--- src/rtl/lvl_state_ctrl.sv ---
// Sequencer for the Sat Engine level-state array: forwards decisions, runs the
// backtrack-level search/apply, and streams level states in and out one level per beat.
module lvl_state_ctrl #(
    parameter int NUM_LVLS         = 8,
    parameter int WIDTH_LVL_STATES = 11,
    parameter int WIDTH_LVL        = 16,
    parameter int WIDTH_BIN_ID     = 10
) (
    input  logic                                 clk,
    input  logic                                 rst,
    input  logic                                 dcd_valid_i,
    input  logic [WIDTH_BIN_ID-1:0]              dcd_bin_i,
    input  logic [WIDTH_LVL-1:0]                 dcd_lvl_i,
    output logic                                 dcd_ready_o,
    input  logic                                 bkt_req_i,
    input  logic [WIDTH_LVL-1:0]                 max_lvl_i,
    output logic                                 bkt_done_o,
    output logic                                 bkt_found_o,
    output logic [WIDTH_LVL-1:0]                 bkt_lvl_o,
    output logic [WIDTH_BIN_ID-1:0]              bkt_bin_o,
    input  logic                                 load_start_i,
    input  logic                                 load_valid_i,
    input  logic [WIDTH_LVL_STATES-1:0]          load_data_i,
    output logic                                 load_ready_o,
    output logic                                 load_done_o,
    input  logic                                 store_start_i,
    output logic                                 store_valid_o,
    output logic [WIDTH_LVL_STATES-1:0]          store_data_o,
    input  logic                                 store_ready_i,
    output logic                                 store_done_o,
    output logic                                 busy_o,
    output logic                                 arr_valid_from_decision_o,
    output logic [WIDTH_BIN_ID-1:0]              arr_cur_bin_num_o,
    output logic [WIDTH_LVL-1:0]                 arr_cur_lvl_o,
    output logic [1:0]                           arr_findflag_left_o,
    input  logic [1:0]                           arr_findflag_left_i,
    output logic [WIDTH_LVL-1:0]                 arr_max_lvl_o,
    input  logic [WIDTH_BIN_ID-1:0]              arr_bkt_bin_i,
    input  logic [WIDTH_LVL-1:0]                 arr_bkt_lvl_i,
    output logic                                 arr_apply_bkt_o,
    output logic [NUM_LVLS-1:0]                  arr_wr_states_o,
    output logic [WIDTH_LVL_STATES*NUM_LVLS-1:0] arr_lvl_states_o,
    input  logic [WIDTH_LVL_STATES*NUM_LVLS-1:0] arr_lvl_states_i
);

    localparam int IDX_W = (NUM_LVLS > 1) ? $clog2(NUM_LVLS) : 1;

    typedef enum logic [2:0] {IDLE, SEARCH, EVAL, APPLY, LOAD, STORE} state_t;

    state_t state, state_nxt;

    logic [IDX_W-1:0]                                idx;
    logic [NUM_LVLS-1:0][WIDTH_LVL_STATES-1:0]       shadow;
    logic                                            dcd_pulse_q;
    logic [WIDTH_BIN_ID-1:0]                         cur_bin_q;
    logic [WIDTH_LVL-1:0]                            cur_lvl_q;
    logic [WIDTH_LVL-1:0]                            max_lvl_q;
    logic                                            found_q;
    logic [WIDTH_LVL-1:0]                            bkt_lvl_q;
    logic [WIDTH_BIN_ID-1:0]                         bkt_bin_q;
    logic                                            load_done_q;
    logic                                            store_done_q;

    logic is_idle, take_bkt, take_store, take_load, take_dcd;
    logic load_hs, store_hs, last_idx, eval_found;

    // Fixed request priority in IDLE: backtrack, store, load, decision.
    assign is_idle    = (state == IDLE);
    assign take_bkt   = is_idle & bkt_req_i;
    assign take_store = is_idle & ~bkt_req_i & store_start_i;
    assign take_load  = is_idle & ~bkt_req_i & ~store_start_i & load_start_i;
    assign take_dcd   = is_idle & ~bkt_req_i & ~store_start_i & ~load_start_i & dcd_valid_i;
    assign load_hs    = (state == LOAD) & load_valid_i;
    assign store_hs   = (state == STORE) & store_ready_i;
    assign last_idx   = (idx == IDX_W'(NUM_LVLS - 1));
    assign eval_found = (arr_findflag_left_i != 2'b00);

    always_ff @(posedge clk or negedge rst) begin
        if (!rst) state <= IDLE;
        else      state <= state_nxt;
    end

    always_comb begin
        state_nxt = state;
        case (state)
            IDLE: begin
                if (take_bkt)        state_nxt = SEARCH;
                else if (take_store) state_nxt = STORE;
                else if (take_load)  state_nxt = LOAD;
            end
            SEARCH:  state_nxt = EVAL;
            EVAL:    state_nxt = APPLY;
            APPLY:   state_nxt = IDLE;
            LOAD:    if (load_hs && last_idx)  state_nxt = IDLE;
            STORE:   if (store_hs && last_idx) state_nxt = IDLE;
            default: state_nxt = IDLE;
        endcase
    end

    always_ff @(posedge clk or negedge rst) begin
        if (!rst) begin
            idx          <= '0;
            shadow       <= '0;
            dcd_pulse_q  <= 1'b0;
            cur_bin_q    <= '0;
            cur_lvl_q    <= '0;
            max_lvl_q    <= '0;
            found_q      <= 1'b0;
            bkt_lvl_q    <= '0;
            bkt_bin_q    <= '0;
            load_done_q  <= 1'b0;
            store_done_q <= 1'b0;
        end else begin
            dcd_pulse_q  <= take_dcd;
            load_done_q  <= load_hs & last_idx;
            store_done_q <= store_hs & last_idx;
            if (take_dcd) begin
                cur_bin_q <= dcd_bin_i;
                cur_lvl_q <= dcd_lvl_i;
            end
            if (take_bkt) max_lvl_q <= max_lvl_i;
            // Search results are captured once; a missing level reports zeros.
            if (state == EVAL) begin
                found_q   <= eval_found;
                bkt_lvl_q <= eval_found ? arr_bkt_lvl_i : '0;
                bkt_bin_q <= eval_found ? arr_bkt_bin_i : '0;
            end
            if (take_store) shadow <= arr_lvl_states_i;
            if (take_load || take_store)  idx <= '0;
            else if (load_hs || store_hs) idx <= idx + 1'b1;
        end
    end

    always_comb begin
        arr_wr_states_o = '0;
        if (load_hs) arr_wr_states_o[idx] = 1'b1;
    end

    assign dcd_ready_o               = is_idle & rst;
    assign busy_o                    = ~is_idle;
    assign arr_valid_from_decision_o = dcd_pulse_q;
    assign arr_cur_bin_num_o         = cur_bin_q;
    assign arr_cur_lvl_o             = cur_lvl_q;
    assign arr_findflag_left_o       = 2'b00;
    assign arr_max_lvl_o             = max_lvl_q;
    assign arr_apply_bkt_o           = (state == APPLY) & found_q;
    assign bkt_done_o                = (state == APPLY);
    assign bkt_found_o               = found_q;
    assign bkt_lvl_o                 = bkt_lvl_q;
    assign bkt_bin_o                 = bkt_bin_q;
    assign load_ready_o              = (state == LOAD);
    assign load_done_o               = load_done_q;
    assign arr_lvl_states_o          = (state == LOAD) ? {NUM_LVLS{load_data_i}} : '0;
    assign store_valid_o             = (state == STORE);
    assign store_data_o              = (state == STORE) ? shadow[idx] : '0;
    assign store_done_o              = store_done_q;

endmodule

--- config.mk ---
export PLATFORM = asap7
export DESIGN_NAME = lvl_state_ctrl
export DESIGN_NICKNAME = d
export VERILOG_FILES = /design/src/rtl/lvl_state_ctrl.sv
export SDC_FILE = /design/constraint.sdc
export NUM_CORES = 1
export LEC_CHECK = 0
export BUFFER_PORTS_ARGS = -buffer_cell BUFx2_ASAP7_75t_R
export CORE_MARGIN = 2
export CORE_UTILIZATION = 35
export CORNER = TC
export DETAILED_ROUTE_END_ITERATION = 10
export SLEW_MARGIN = 5
export SYNTH_ARGS = -nofsm -noshare
export SYNTH_HDL_FRONTEND = slang
export SYNTH_SLANG_ARGS = --single-unit
--- constraint.sdc ---
# times in ps, capacitances in fF
create_clock -name clk -period 230 [get_ports clk]
set_input_delay 23 -clock clk [delete_from_list [all_inputs] [get_ports clk]]
set_output_delay 23 -clock clk [all_outputs]
set_load 10 [all_outputs]
After elaboration in Yosys (flattened, before gate mapping):

Index checks and enable logic that the tools add are counted.

* flip-flop bits (word level): 166
* bits of input ports: 177

* $add $sub $neg: 1
* $lt $le $gt $ge: 2
* equal/unequal tests: 9
* muxes and demuxes: 17
* bitwise operators: 17
* reductions and logical operators: 9

Operators with widths (number)
* 88-bit two-way mux: 1
* 11-bit binary-select mux with 3-bit select: 1
* 11-bit two-way mux: 2
* 3-bit two-way mux: 7
* 16-bit two-way mux: 1
* 3-bit one-hot mux with 5 select lines: 1
* 1-bit bitwise AND: 13
* 10-bit two-way mux: 1
* 3-bit equality test (second input constant): 3
* 8-bit two-way mux: 1
* 3-bit by 2-bit equality test with 1-bit output (second input constant): 2
* 3-bit by 4-bit < comparator with 1-bit output (second input constant): 1
* 2-bit by 1-bit inequality test with 1-bit output (second input constant): 2
* 4-bit by 1-bit inequality test with 1-bit output (second input constant): 1
* 1-bit inverter: 4
* 2-bit nonzero test: 2
* 3-bit by 1-bit adder with 3-bit output (second input constant): 1
* 1-bit demux with 3-bit select: 1
* 3-bit by 1-bit equality test with 1-bit output (second input constant): 1
* 3-bit by 1-bit greater-or-equal comparator with 1-bit output (second input constant): 1
* 1-bit logical AND: 3
* 3-bit zero test: 1
* 3-bit AND reduction: 1
* 1-bit logical OR: 2
* 1-bit two-way mux: 1

Logic depth before layout (Yosys ltp):

* depth after elaboration: 8
* depth in mapped cells: 7
* gate-level depth less buffers: 4

Least setup slack after synthesis:

No wires, ideal clock.

* path kind: reg-to-output
* start: reg state[2]
* end: out arr_lvl_states_o[12]
* arrival: 299.4 ps
* required time: 207.0 ps
* slack: -92.4 ps
* cell stages (with the launch flop): 7
* path buffers: 3
* cell sequence: DFFASRHQNx1 -> BUFx6f -> INVx1 -> AND3x1 -> BUFx2 -> AND2x2 -> BUFx2

* word-level cells in the longest chain between the ends: 2

RTL lines
* from (decl): RTL line 50 `state_t state, state_nxt;`
* from (signal assigned): RTL line 80 `else state <= state_nxt;`
* 3-bit equality test
* via load_ready_o: RTL line 24 `output logic load_ready_o,`
* 88-bit two-way mux: RTL line 153 `assign arr_lvl_states_o = (state == LOAD) ? {NUM_LVLS{load_data_i}} : '0;`
* to (decl): RTL line 42 `output logic [WIDTH_LVL_STATES*NUM_LVLS-1:0] arr_lvl_states_o,`

The timed path passes the listed nets, and every way through them passes these cells.

Worst setup path in the final report:

* start: reg idx[0]
* end: out store_data_o[5]

* word-level cells in the longest chain between the ends: 3

RTL lines
* from (decl): RTL line 52 `logic [IDX_W-1:0] idx;`
* from (signal assigned): RTL line 130 `else if (load_hs || store_hs) idx <= idx + 1'b1;`
* 11-bit binary-select mux with 3-bit select: RTL line 155 `assign store_data_o = (state == STORE) ? shadow[idx] : '0;`
* 11-bit two-way mux (implied by the code): RTL line 155
* 11-bit two-way mux: RTL line 155
* to (decl): RTL line 28 `output logic [WIDTH_LVL_STATES-1:0] store_data_o,`

Every way passes these cells. The select of a mux whose other input is x is not followed.

==> flow_summary.yaml <==
detailed_routing:
  first_pass_iters: 4
  wl_per_cell_um: 2.65
  wl_m3_um: 2730
  vias_per_cell: 6.35
  drt_wl_total_um: 5650
  antenna_left: 0
  dr_wl_m4_um: 787
  drc: 0
  wl_m2_um: 1910
  num_vias: 13600
  first_iter_violations: 325
die:
  core_um2: 343
  rows: 68
  start_util_pct: 35.8
  die_x_um: 22.7
  io_pins: 364
  die_area_um2: 517
  fp.dieH_um: 22.7
setup_path:
  worstSetupPathType: "register to output port"
  cp_cell_sequence: "BUFx6f -> BUFx10 -> NAND2x1 -> OA211x2 -> OR3x1 -> AND3x4 -> BUFx12f"
  r2r_cells: 10
  cp-end-kind: "output port"
  reg2reg_slack_ps: -83
  crit_slowest_cell: "DFFASRHQNx1"
  worstReg2RegStart: "state[2]"
  worstPathMaxFanout: 8
  cp.arrival_ps: 335
  crit_path_max_incr_delay_ps: 60
  startpoint_type: "register"
  rr_endpoint: "arr_cur_lvl_o[3]"
  startpoint: "idx[0]"
  cp_data_required_time_ps: 207
final_layout:
  final_nets: 2164
  fillers: 1272
  drive_gt1_share_pct: 67.3
  antenna_cells: 0
  regArea_um2: 62.9
  multiInputGateArea_um2: 54.2
  fin_area_um2: 257
  area_delta_synth_final_pct: 109
timing:
  finalClockSkew_ps: 5.97
  setup_slack_ps: -128
  slew_viol_final: 0
  worst_slew_pin_slew_ps: 291
  min_period_ps: 358
  maxSlewHeadroom_pct: 9.02
  period_share_pct: 155
  setup-violations-final: 277
  hold_violations: 0
  hold_ws_ps: 5.11
  fin_setup_tns_ps: -20682
  fmax_mhz: 2800
  rsz0062_at_grt: "yes"
power_and_ir_drop:
  p_leak_nw: 302
  powerDensity_nw_per_um2: 28100
  comb_power_share_pct: 66.4
  vdd_drop_max_mv: 9.18
  p_int_w: 0.00418
  p_clk_share_pct: 10.6
  power.share.switching_pct: 42.2
  p_sw_w: 0.00305
  p_seq_share_pct: 23.0
grt:
  globalRoutem2Util_pct: 24.6
  overflow: 0
  grt.total_usage_pct: 11.1
  grt_max_degree: 167
  grt_pass1_wl_um: 7080
  grt_pass1_vias: 11400
  grt_use_m3_pct: 22.3
  use_m4_pct: 4.34
  gr-max-usage-layer: "M2"
synthesis:
  synth_top_area_share_pct: 51.2
  yosysTopAreaCell: "DFFASRHQNx1"
  ys_warn_count: 1
  yosys.cell_types.count: 31
  synth_common_cells: "DFFASRHQNx1, AO21x1, BUFx2"
  syn_inst: 878
  synth.most_common_cell: "DFFASRHQNx1"
  ys_ff_latch: 166
  synthArstFlopShare_pct: 100
  synth.top_cells.by_area: "DFFASRHQNx1, AO21x1, BUFx2"
  syn_avg_cell_area_um2: 0.140
  synthFlopType: "DFFASRHQNx1"
  syn_area_um2: 123
  seq_area_frac_synth_pct: 51.2
min_path:
  hold_path_class: "input port to register"
  whs_path_depth: 5
  worst_hold_startpoint: "store_ready_i"
  min_to: "idx[1]"
status:
  violations: "setup timing"
  status: "finished with violations"
clocking:
  cts_tree: "done"
  clockBufferDepth: 2
  clk_latency_ps: 86
  htree_levels: 4
  cts-root-buf: "BUFx4"
  clkTransAtPathRegs_ps: 18
  clock_sinks: 166
  cts_buffers: 17
placed_design:
  dpl_cell_area_um2: 166
  hpwl_um: 3050
  port_buffers: 361
  gp_congestion: 0.572
job:
  cap_viol_max_count: 0
==> per-layer routing <==
layer / vias to the layer above / part of all wire (%)
M2: 7481 / 34
M6: 0 / 0
M7: - / 0
M4: 171 / 14
M5: 0 / 4.0
M1: 4795 / -
M3: 1123 / 48
==> worst max-delay path, delay by kind of cell, from the launching register on <==
family | cells | cell delay [ps]
AO/OA/AOI/OAI | 1 | 37
buffers and inverters | 3 | 74
flip-flops | 1 | 60
AND/OR/NAND/NOR | 3 | 71
==> through the flow <==
step                      total power, W  setup slack (ps)  util [%]  cells
after global routing             0.00739              -138      75.0   2136
after detailed placement         0.00501             -48.1      48.4   1503
after global placement           0.00500             -47.3      48.4   1503
after CTS                        0.00679              -129      68.8   1948
final                            0.00723              -128      75.0   2136
after floorplan                  0.00443             -36.0         -   1044
==> flip-flops by register name, summed over array words and instances (netlist names) <==
register and flops:
state 3, arr_cur_bin_num_o 10, arr_cur_lvl_o 16, idx 3, bkt_lvl_o 16, load_done_o 1, arr_max_lvl_o 16, bkt_found_o 1
bkt_bin_o 10, store_done_o 1, shadow 88, arr_valid_from_decision_o 1
==> power by group through the flow <==
stage	sequential (W)	combinational [W]	clock, W
global route	0.00168	0.00491	0.000801
floorplan	0.00161	0.00281	0
CTS	0.00164	0.00437	0.000775
detailed placement	0.00164	0.00338	0
global placement	0.00164	0.00336	0
finish	0.00166	0.00480	0.000767
==> how the worst max path moves through the flow <==
stage                           end  slack [ps]  cells past startpoint
floorplan           arr_apply_bkt_o         -36                      5
detailed placement  store_data_o[3]         -48                      6
global placement    store_data_o[3]         -47                      6
global route        store_data_o[5]        -138                      7
finish              store_data_o[5]        -128                      7
CTS                 store_data_o[0]        -129                      7
==> timing repair <==
action	4_1_cts	5_1_grt
hold buffers	325	144
resized for setup	658	186
setup buffers	68	55
pin swaps	40	41
cloned	20	3
endpoints found under the hold margin	328	135
setup endpoints to repair	268	339
==> final cells by class <==
type,count,area share [%]
tie cells,168,2.86
inverters,110,2.05
repair buffers,1052,45.5
well taps,136,1.54
repair inverters,3,0.159
flip-flops and latches,166,24.5
multi-input cells,469,21.1
clock buffers,20,1.54
clock inverters,12,0.765
==> placed cells by master (no fill, tap or decap), types with 3 or more instances in the layout <==
cell type / instances
TIEHIx1: 166
INVx8: 3
NOR2x2: 60
AND2x6: 11
BUFx12f: 151
AND4x2: 3
INVx1: 97
AO21x1: 134
BUFx2: 648
OA21x2: 5
AOI22x1: 11
AND2x4: 41
OR3x1: 17
AO21x2: 20
BUFx10: 21
INVx6: 8
INVx3: 3
AO22x2: 25
INVx2: 7
BUFx3: 115
AND3x1: 4
BUFx6f: 117
AND3x4: 19
INVx5: 3
OA211x2: 22
BUFx4f: 16
NOR2x1: 27
NAND2x1: 23
AND2x2: 32
DFFASRHQNx1: 166
==> logic make-up (layout without fill, tap and decap cells) <==
kind of cell    count (synthesis)  in the layout  synth area share, %
buf+inv                       242           1197                 12.5
flops                         166            166                 51.2
other cells                     2            168               0.0712
xor+xnor                        1              1                0.131
compound gates                220            220                 18.0
simple gates                  247            248                 18.1
Power figures use the tool's default switching activity.
